## config.mk

```make
export PLATFORM = ihp-sg13g2
export DESIGN_NAME = char_normalizer
export DESIGN_NICKNAME = d
export VERILOG_FILES = /design/src/rtl/char_normalizer.sv
export SDC_FILE = /design/constraint.sdc
export NUM_CORES = 1
export LEC_CHECK = 0
export BUFFER_PORTS_ARGS = -buffer_cell sg13g2_buf_4
export CORE_MARGIN = 24
export CORE_UTILIZATION = 52
export CTS_CLUSTER_SIZE = 5
export DETAILED_ROUTE_END_ITERATION = 8
export GPL_TIMING_DRIVEN = 0
export HOLD_SLACK_MARGIN = 0.08
export PLACE_DENSITY = 0.84
export SLEW_MARGIN = 25
export SYNTH_ARGS = -nofsm -noshare
export SYNTH_HDL_FRONTEND = slang
export SYNTH_SLANG_ARGS = --single-unit
```

## constraint.sdc

```tcl
create_clock -name clk -period 1.2 [get_ports clk]
set_input_delay 0.06 -clock clk [delete_from_list [all_inputs] [get_ports clk]]
set_output_delay 0.06 -clock clk [all_outputs]
set_load 0.05 [all_outputs]
```

## src/rtl/char_normalizer.sv

```systemverilog
// rtl/char_normalizer.sv - ASCII normalizer: lowercase, collapse whitespace, drop non-printables, FIFO output
module char_normalizer #(
    parameter int DEPTH = 4
) (
    input  logic        clk,
    input  logic        reset,
    input  logic        in_valid,
    input  logic [7:0]  in_char,
    output logic        in_ready,
    output logic        out_valid,
    output logic [7:0]  out_char,
    input  logic        out_ready,
    output logic [15:0] drop_cnt
);

    localparam int AW = $clog2(DEPTH);
    localparam logic [AW:0] FULL_COUNT = (AW+1)'(DEPTH);

    logic [7:0]    mem [DEPTH];
    logic [AW-1:0] wr_ptr;
    logic [AW-1:0] rd_ptr;
    logic [AW:0]   count;
    logic          last_ws;

    logic       is_upper;
    logic       is_ws;
    logic       is_print;
    logic       is_bad;
    logic [7:0] norm_char;
    logic       accept;
    logic       push;
    logic       pop;

    always_comb begin
        is_upper  = (in_char >= 8'h41) && (in_char <= 8'h5A);
        is_ws     = (in_char == 8'h20) || (in_char == 8'h09) ||
                    (in_char == 8'h0A) || (in_char == 8'h0D);
        is_print  = (in_char >= 8'h21) && (in_char <= 8'h7E) && !is_upper;
        is_bad    = !(is_upper || is_ws || is_print);
        norm_char = in_char;
        if (is_upper) begin
            norm_char = in_char + 8'h20;
        end else if (is_ws) begin
            norm_char = 8'h20;
        end
    end

    // Flow control depends only on registered occupancy, never on out_ready.
    assign in_ready  = (count < FULL_COUNT);
    assign out_valid = (count != '0);
    assign out_char  = mem[rd_ptr];

    assign accept = in_valid && in_ready;
    assign push   = accept && (is_upper || is_print || (is_ws && !last_ws));
    assign pop    = out_valid && out_ready;

    always_ff @(posedge clk) begin
        if (!reset) begin
            wr_ptr   <= '0;
            rd_ptr   <= '0;
            count    <= '0;
            last_ws  <= 1'b1;
            drop_cnt <= '0;
        end else begin
            if (push) begin
                wr_ptr <= wr_ptr + 1'b1;
            end
            if (pop) begin
                rd_ptr <= rd_ptr + 1'b1;
            end
            case ({push, pop})
                2'b10:   count <= count + 1'b1;
                2'b01:   count <= count - 1'b1;
                default: count <= count;
            endcase
            if (accept && !is_bad) begin
                last_ws <= is_ws;
            end
            if (accept && is_bad && (drop_cnt != 16'hFFFF)) begin
                drop_cnt <= drop_cnt + 16'd1;
            end
        end
    end

    // Storage is not reset; pointers and count define what is valid.
    always_ff @(posedge clk) begin
        if (reset && push) begin
            mem[wr_ptr] <= norm_char;
        end
    end

endmodule
```

==> flow_summary_export.csv, run 1 <==
group,metric,value,unit
sta,drv_fanout,1,
sta,fmax,801.6,MHz
cells_and_area,most-common-layout-cells,"58 x tiehi, 46 x dfrbpq_1, 42 x buf_1",
clock_network,clock_latency,330,ps
global_route,grt_use_metal4,0.001860,
min_path,holdCritPathClass,"input port to register",
synthesis,netlist_instances,267,
route,drtAntennaViolNets,0,
sta,worst_pin_slew,294.2,ps
route,totalWireLength,10720,um
global_route,antenna_found_initial,0,
synthesis,synth-seq-cells,58,
global_route,grt_pass1_vias,2527,
floorplan,taps,0,
global_route,top_usage_layer,"Metal2",
sta,timing.final.crit_share,1.040,
global_route,grt_max_degree,17,
global_route,grt_util_metal3,0.09709,
global_route,grt.total_usage,0.06860,
route,vias_per_cell,5.706,
placed_design,place_hpwl,7156,um
floorplan,io_pins,38,
global_route,grt_pass1_wl,16650,um
placed_design,gp_congestion,0.4884,
worst_setup_path,required,1410,ps
placed_design,dpl_cell_area,6405,um^2
clock_network,clock_path_buffers,2,
route,vias,2505,
clock_network,cts_buffers,17,
synthesis,syn_avg_cell_area,20.24,um^2
route,drcViolationCount,0,
worst_setup_path,start_kind,"register",
synthesis,yosys-top-cells-area,"dfrbpq_1 53%, mux2_1 11%, mux4_1 5.6%",
worst_setup_path,end_kind,"register",
synthesis,yosysWarnings,1,
route,dr.pass1.iters,4,
sta,setup_slack,-47.54,ps
sta,finalHoldViolCount,0,
global_route,gr-usage-metal2,0.1862,
job,drv_cap,0,
clock_network,clk_pin_slew_worst_paths,30,ps
cells_and_area,final_common_cell,"tiehi",
floorplan,die_area,22490,um^2
floorplan,row_count,26,
floorplan,fp.dieH,150.0,um
power,irDropWorstVdd,12.51,mV
placed_design,port_buffers,36,
cells_and_area,fin_nets,438,
synthesis,synth-seq-area-share,0.5257,
clock_network,cts-root-buf,"buf_4",
synthesis,synth_top_area_frac,0.5257,
clock_network,cts_htree_levels,4,
floorplan,die_x,150.0,um
outcome,status,"finished, violations left",
worst_setup_path,critical_path_arrival,1460,ps
cells_and_area,layout-area-overhead-vs-synth,37.66,%
floorplan,core,10000,um^2
floorplan,initial_utilization,0.5405,
sta,holdWs,125.8,ps
sta,setup_viol,39,
cells_and_area,antenna_cells,0,
clock_network,tritoncts,"built",
power,p_total,5797,uW
route,drtIter0Drc,178,
worst_setup_path,crit_type,"register to register",
outcome,violations,"max-fanout violations, negative setup slack",
power,p_leak,0.2181,uW
synthesis,yosysUniqueCellTypes,35,
sta,fin_crit,1248,ps
sta,drv_slew,0,
cells_and_area,finalInstanceArea,7441,um^2
synthesis,synth_top_area_cell,"dfrbpq_1",
global_route,grt-ovfl-total,0,
cells_and_area,drive_above_1_share,0.2187,
power,p_per_area,779.0,nW/um^2
synthesis,netlist_area,5405,um^2
worst_setup_path,cp_max_fo,3,
route,wl_per_cell,24.42,um
sta,rsz0062_at_grt,"yes",
clock_network,cts_sinks,58,
sta,slew-limit-headroom,0.8827,
sta,skew,8.357,ps
cells_and_area,post-route-util,0.7440,
## path summary, 6_finish.rpt
kind	from	end	slack, ps	cells past startpoint
max	drop_cnt[0]$_SDFFE_PN0P_	drop_cnt[13]$_SDFFE_PN0P_	-50	8
max reg2reg	drop_cnt[0]$_SDFFE_PN0P_	drop_cnt[13]$_SDFFE_PN0P_	-50	8
min reg2reg	mem[3][7]$_DFFE_PP_	mem[3][7]$_DFFE_PP_	280	1
min	reset	wr_ptr[1]$_SDFFE_PN0P_	130	4
## cell type report
| cell class | count | area, um^2 |
|---|---|---|
| Clock buffer | 26 | 457.2 |
| Tie cell | 58 | 420.9 |
| Clock inverter | 6 | 32.66 |
| Buffer | 11 | 130.6 |
| Sequential cell | 58 | 2863 |
| Inverter | 11 | 65.32 |
| Multi-Input combinational cell | 184 | 2377 |
| Fill cell | 421 | 2560 |
| Timing Repair Buffer | 85 | 1094 |
## flip-flops by register name, summed over array words and instances (netlist names), named ones only
register and flops:
drop_cnt 16, count 3, mem 32, last_ws 1, wr_ptr 2, rd_ptr 2
## routing by layer
metal,routed length [um],part of all wire
Metal4,444,0.041
Metal5,0,0
Metal3,4270,0.40
Metal2,6006,0.56
## through the flow
step / setup TNS, ps / instances / setup slack, ps
floorplan: -402.4 / 324 / -106.7
detailed placement: -14990 / 366 / -550.6
finish: -753.2 / 439 / -47.54
global route: -4657 / 439 / -173.1
CTS: -144.0 / 431 / -21.02
global placement: -7168 / 360 / -219.6
## timing repair
item / in CTS / in global routing
setup endpoints to repair: 55 / 55
pin swaps: 15 / 13
gates resized for setup: 10 / 12
setup buffers: 28 / 12
endpoints found under the hold margin: 28 / 4
hold buffers: 7 / 1
## where the power goes
part / total (uW) / internal [uW] / switching (uW)
combinational: 1080 / 553 / 526
clock: 1720 / 1100 / 619
sequential: 3000 / 2900 / 99.8
total: 5800 / 4550 / 1240
## synthesized netlist by cell type
| cell | count |
|---|---|
| a21oi_2 | 1 |
| nor2_1 | 20 |
| a21oi_1 | 9 |
| nand4_1 | 13 |
| buf_4 | 2 |
| a22oi_1 | 3 |
| buf_8 | 2 |
| and3_1 | 3 |
| a221oi_1 | 3 |
| nand2_1 | 9 |
| and4_1 | 4 |
| or2_1 | 2 |
| a21o_1 | 1 |
| xor2_1 | 6 |
| and2_1 | 16 |
| buf_1 | 7 |
| nor4_1 | 1 |
| nand3_1 | 8 |
| nor4_2 | 1 |
| nor3_2 | 2 |
| buf_2 | 2 |
| mux4_1 | 8 |
| tiehi | 1 |
| or3_1 | 5 |
| nor2b_1 | 7 |
| inv_1 | 11 |
| xnor2_1 | 5 |
| nand3b_1 | 1 |
| o21ai_1 | 11 |
| dfrbpq_1 | 58 |
| mux2_1 | 33 |
| and3_2 | 1 |
| nand2b_1 | 4 |
| nor3_1 | 6 |
| nor2_2 | 1 |
## cell families after synthesis
kind of cell,synth area share
xor+xnor,0.02954
mux,0.1672
buf+inv,0.03793
flops,0.5257
simple gates,0.1856
compound gates,0.05268
other cells,0.001343
## worst max-delay path, cell delays in order, from the launching register on
cell and delay (ps):
dfrbpq_2 190, nand4_1 120, buf_4 110, nor3_2 120, and3_2 190, buf_8 80
nand4_1 130, xor2_1 130, nor2_1 60
No activity file was read; power rests on OpenSTA's default activity.
==> run 2: changes to the inputs <==
--- a/config.mk
+++ b/config.mk
@@ -10,3 +10,3 @@
 export CORE_UTILIZATION = 52
-export CTS_CLUSTER_SIZE = 5
+export CTS_CLUSTER_SIZE = 7
 export DETAILED_ROUTE_END_ITERATION = 8
@@ -15,3 +15,3 @@
 export PLACE_DENSITY = 0.84
-export SLEW_MARGIN = 25
+export SLEW_MARGIN = 20
 export SYNTH_ARGS = -nofsm -noshare
==> constraint.sdc (replaced) <==
create_clock -name clk -period 1.2 [get_ports clk]
set_input_delay 0.24 -clock clk [delete_from_list [all_inputs] [get_ports clk]]
set_output_delay 0.24 -clock clk [all_outputs]
set_load 0.05 [all_outputs]
==> run 2 against run 1 <==
  * The run still ends with max-fanout violations, negative setup slack unresolved
  * Clock skew decreased by 3.9 ps
  * Worst hold slack got worse by 0.99 ps
  * Register-to-register slack worse by 30 ps
  * Critical path depth stayed put
  * Largest cell class unchanged
==> flow_summary_export.csv, run 2 (same netlist as run 1, synthesis figures left out) <==
group,metric,value,unit
worst_setup_path,critical_path_arrival,1490,ps
clock_network,clk_pin_slew_worst_paths,30,ps
cells_and_area,reg.largest.list,"mem: 32 flops, drop_cnt: 16 flops, count: 3 flops",
clock_network,cts-root-buf,"buf_4",
route,wl_metal3,4336,um
cells_and_area,antenna_cells,0,
cells_and_area,largest_register_ffs,32,
worst_setup_path,end_kind,"register",
global_route,grt_pass1_vias,2540,
floorplan,initial_utilization,0.5405,
route,highest_layer,"Metal4",
global_route,grt_max_degree,17,
sta,finalHoldViolCount,0,
sta,skew,4.477,ps
route,wl_per_cell,23.84,um
global_route,antenna_found_initial,0,
clock_network,cts_buffers,17,
worst_setup_path,start_kind,"register",
floorplan,taps,0,
clock_network,cts_sinks,58,
route,vias,2519,
floorplan,row_count,26,
sta,setup_slack,-77.01,ps
job,drv_cap,0,
cells_and_area,most-common-layout-cells,"58 x tiehi, 56 x buf_1, 45 x dfrbpq_1",
power,p_leak,0.2177,uW
outcome,status,"finished, violations left",
sta,fin_crit,1277,ps
sta,setup_viol,32,
route,metal4_length,521,um
sta,timing.final.crit_share,1.064,
placed_design,place_hpwl,7249,um
cells_and_area,largest_register,"mem",
route,totalWireLength,10680,um
floorplan,die_area,22490,um^2
placed_design,port_buffers,36,
route,drtAntennaViolNets,0,
clock_network,cts_htree_levels,4,
power,p_total,5820,uW
power,irDropWorstVdd,5.336,mV
sta,rsz0062_at_grt,"yes",
cells_and_area,layout-area-overhead-vs-synth,38.80,%
sta,drv_fanout,1,
cells_and_area,drive_above_1_share,0.2299,
global_route,grt_pass1_wl,16580,um
global_route,grt.total_usage,0.06811,
cells_and_area,fin_nets,447,
placed_design,gp_congestion,0.4967,
placed_design,post-place-ws,-559.3,ps
global_route,grt-ovfl-total,0,
route,vias_per_cell,5.623,
sta,fmax,783.1,MHz
floorplan,io_pins,38,
cells_and_area,final_common_cell,"tiehi",
clock_network,clock_latency,340,ps
min_path,holdCritPathClass,"input port to register",
route,drtIter0Drc,164,
worst_setup_path,required,1410,ps
power,p_per_area,775.7,nW/um^2
clock_network,tritoncts,"built",
route,dr.pass1.iters,4,
floorplan,core,10000,um^2
sta,drv_slew,0,
route,drcViolationCount,0,
sta,worst_pin_slew,245.3,ps
floorplan,die_x,150.0,um
worst_setup_path,cp_max_fo,4,
clock_network,clock_path_buffers,2,
sta,slew-limit-headroom,0.9022,
outcome,violations,"max-fanout violations, negative setup slack",
floorplan,fp.dieH,150.0,um
route,routedLengthmetal2,5821,um
worst_setup_path,crit_type,"register to register",
[run 2: changes by cell type in the layout (fill, tap and decap cells not counted), moves of 4 or more]
cell / before / now
buf_2: 7 / 12
buf_1: 42 / 56
a21oi_1: 9 / 5
a21oi_2: 1 / 5
dlygate4sd3_1: 8 / 3
buf_4: 41 / 35
[run 2: worst paths after layout]
| check | startpoint | to | slack, ps | depth (start not counted) |
|---|---|---|---|---|
| setup / recovery | drop_cnt[0]$_SDFFE_PN0P_ | drop_cnt[9]$_SDFFE_PN0P_ | -80 | 8 |
| hold / removal | in_char[6] | mem[2][6]$_DFFE_PP_ | 120 | 2 |
| setup reg to reg | drop_cnt[0]$_SDFFE_PN0P_ | drop_cnt[9]$_SDFFE_PN0P_ | -80 | 8 |
| hold reg to reg | mem[3][7]$_DFFE_PP_ | mem[3][7]$_DFFE_PP_ | 280 | 1 |
[run 2: final cells by class]
type	instances	area, um^2
sequential	58	2865
clock buffer	26	457.2
multi-input combinational	184	2413
buffer	11	132.5
tie	58	420.9
timing repair buffer	94	1116
inverter	11	65.32
clock inverter	6	32.66
fill	407	2498
[run 2: per-layer routing]
layer / track usage / vias to the layer above
Metal3: 0.09963 / 89
Metal4: 0.001654 / 0
Metal5: 0 / -
Metal1: - / 1300
Metal2: 0.1809 / 1130
[run 2: through the flow]
| stage | cells | utilization | instance area [um^2] | hold WS (ps) | TNS [ps] |
|---|---|---|---|---|---|
| 2_1_floorplan | 324 | - | 5844 | 255.3 | -3919 |
| 3_3_place_gp | 360 | 0.6366 | 6367 | 268.8 | -14680 |
| 3_5_place_dp | 366 | 0.6410 | 6410 | 271.3 | -20310 |
| 4_1_cts | 427 | 0.7197 | 7198 | 109.4 | -249.0 |
| 5_1_grt | 448 | 0.7502 | 7503 | 91.27 | -4891 |
| 6_report | 448 | 0.7502 | 7503 | 124.8 | -637.1 |
[run 2: critical path, cell delays in order (launching register included)]
cell      delay, ps
dfrbpq_2        190
nand4_1         110
buf_2           110
nor3_2          130
and3_2          200
nand3_1         140
buf_1           120
xor2_1          100
nor2_1           50
[run 2: report_power, final]
group / switching (uW) / internal [uW] / total [uW]
Clock: 605 / 1100 / 1710
Sequential: 105 / 2900 / 3000
Combinational: 534 / 575 / 1110
[run 2: repair_timing]
action                     CTS  global route
resized for setup           10            24
setup endpoints to repair   56            56
hold buffers                 1             2
pin swaps                   13            11
setup buffers               30            21
hold endpoints to repair     1             3
==> run 3: changes to the inputs <==
RECOVER_POWER = 50   (was unset)
==> run 3 against run 2 <==
  * The flow still finishes with violations (max-fanout violations, negative setup slack)
  * Sequential share of layout area rose by 0.28 points
  * First-iteration DRC count up 16%
  * Clock-buffer cell count stayed put
  * Power hardly changed
  * Die area is the same
  * Clock power about the same
  * Non-clock buffer count unchanged
  * Critical path type unchanged
  * Largest cell class unchanged
==> flow_summary_export.csv, run 3 (same netlist as run 1, synthesis figures left out) <==
group,metric,value,unit
outcome,status,"finished, violations left",
outcome,violations,"max-fanout violations, negative setup slack",
cells_and_area,largest_register_ffs,32,
worst_setup_path,cp_slowest_cell,"and3_2",
placed_design,post-place-ws,-559.3,ps
clock_network,clk_pin_slew_worst_paths,30,ps
sta,drv_fanout,1,
clock_network,tritoncts,"built",
route,metal4_length,549,um
clock_network,cts_sinks,58,
clock_network,cts-root-buf,"buf_4",
global_route,grt.total_usage,0.06811,
power,p_per_area,781.8,nW/um^2
clock_network,cts_htree_levels,4,
placed_design,gp_congestion,0.4967,
power,p_leak,0.2185,uW
placed_design,dp.cells,366,
cells_and_area,layout-area-overhead-vs-synth,37.63,%
clock_network,cts_buffers,17,
worst_setup_path,end_kind,"register",
floorplan,io_pins,38,
route,drtAntennaViolNets,0,
cells_and_area,final_cells,448,
min_path,holdCritPathClass,"input port to register",
route,drtIter0Drc,191,
global_route,antenna_found_initial,0,
route,drcViolationCount,0,
worst_setup_path,ff2ff_setup_slack,-80,ps
worst_setup_path,critPathTopFamily,"simple AND/OR/NAND/NOR gates",
sta,slew-limit-headroom,0.9020,
sta,drv_slew,0,
worst_setup_path,crit_type,"register to register",
floorplan,taps,0,
floorplan,fp.dieH,150.0,um
sta,holdWs,125.0,ps
power,irDropWorstVdd,5.322,mV
route,totalWireLength,10690,um
sta,finalHoldViolCount,0,
worst_setup_path,slowest_delay,200,ps
sta,fmax,782.6,MHz
route,vias_per_cell,5.587,
sta,fin_crit,1278,ps
route,wl_per_cell,23.85,um
sta,setup_slack,-77.76,ps
cells_and_area,largest_register,"mem",
sta,worst_pin_slew,245.7,ps
clock_network,clock_latency,330,ps
cells_and_area,most-common-layout-cells,"65 x buf_1, 58 x tiehi, 47 x dfrbpq_1",
placed_design,port_buffers,36,
cells_and_area,reg.largest.list,"mem: 32 flops, drop_cnt: 16 flops, count: 3 flops",
floorplan,core,10000,um^2
global_route,grt_pass1_wl,16580,um
global_route,grt_pass1_vias,2540,
worst_setup_path,critical_path_arrival,1490,ps
placed_design,place_hpwl,7249,um
cells_and_area,fin_nets,447,
route,wl_metal3,4310,um
power,p_total,5816,uW
sta,timing.final.crit_share,1.065,
worst_setup_path,cp_max_fo,4,
worst_setup_path,crit_path_cell_trace,"nand4_1, buf_2, nor3_2, and3_2, nand3_1, buf_1, xor2_1, nor2_1",
cells_and_area,final_common_cell,"buf_1",
route,vias,2503,
sta,setup_tns,-613.3,ps
cells_and_area,antenna_cells,0,
sta,setup_viol,33,
floorplan,die_x,150.0,um
floorplan,initial_utilization,0.5405,
job,drv_cap,0,
route,dr.pass1.iters,4,
sta,rsz0062_at_grt,"yes",
route,routedLengthmetal2,5826,um
sta,skew,3.979,ps
worst_setup_path,start_kind,"register",
global_route,grt-ovfl-total,0,
cells_and_area,drive_above_1_share,0.2054,
floorplan,die_area,22490,um^2
floorplan,row_count,26,
worst_setup_path,required,1410,ps
clock_network,clock_path_buffers,2,
global_route,grt_max_degree,17,
worst_setup_path,worst-path-buf-inv,2,
run 3: changes by cell type in the layout (fill, tap and decap cells not counted):
cell,change
buf_4,-8
dfrbpq_1,+2
buf_1,+9
buf_2,-1
dfrbpq_2,-2
run 3: cell type report:
class,count,area (um^2)
sequential,58,2861
fill,418,2562
multi-input combinational,184,2413
timing repair buffer,94,1056
clock buffer,26,457.2
tie,58,420.9
buffer,11,132.5
inverter,11,65.32
clock inverter,6,32.66
run 3: repair_timing:
item                                   4_1_cts  5_1_grt
setup endpoints to repair                   56       56
hold buffers                                 1        2
pin swaps                                   13       11
setup buffers                               30       21
endpoints found under the hold margin        1        3
gates resized for setup                     10       24
run 3: worst register-to-register path: stages, from the launching register on:
cell      delay [ps]
dfrbpq_2         190
nand4_1          110
buf_2            110
nor3_2           130
and3_2           200
nand3_1          140
buf_1            120
xor2_1           100
nor2_1            50
run 3: worst paths after layout:
path | start | endpoint | cells past startpoint
worst max-delay path | drop_cnt[0]$_SDFFE_PN0P_ | drop_cnt[9]$_SDFFE_PN0P_ | 8
worst min-delay path | in_char[6] | mem[2][6]$_DFFE_PP_ | 2
worst max register to register | drop_cnt[0]$_SDFFE_PN0P_ | drop_cnt[9]$_SDFFE_PN0P_ | 8
worst min register to register | mem[3][7]$_DFFE_PP_ | mem[3][7]$_DFFE_PP_ | 1
run 3: per-layer routing:
| metal | GRT usage | vias to the layer above | part of all wire |
|---|---|---|---|
| Metal3 | 0.09963 | 84 | 0.40 |
| Metal4 | 0.001654 | 0 | 0.051 |
| Metal1 | - | 1302 | - |
| Metal5 | 0 | - | 0 |
| Metal2 | 0.1809 | 1117 | 0.55 |
run 3: where the power goes:
group	switching, uW	internal (uW)
Sequential	104	2900
Clock	606	1100
Combinational	535	573
Total	1240	4570
run 3: per-stage QoR:
stage	utilization	cell area [um^2]
3_3_place_gp	0.6366	6367
3_5_place_dp	0.6410	6410
2_1_floorplan	-	5844
4_1_cts	0.7197	7198
5_1_grt	0.7438	7439
6_report	0.7438	7439
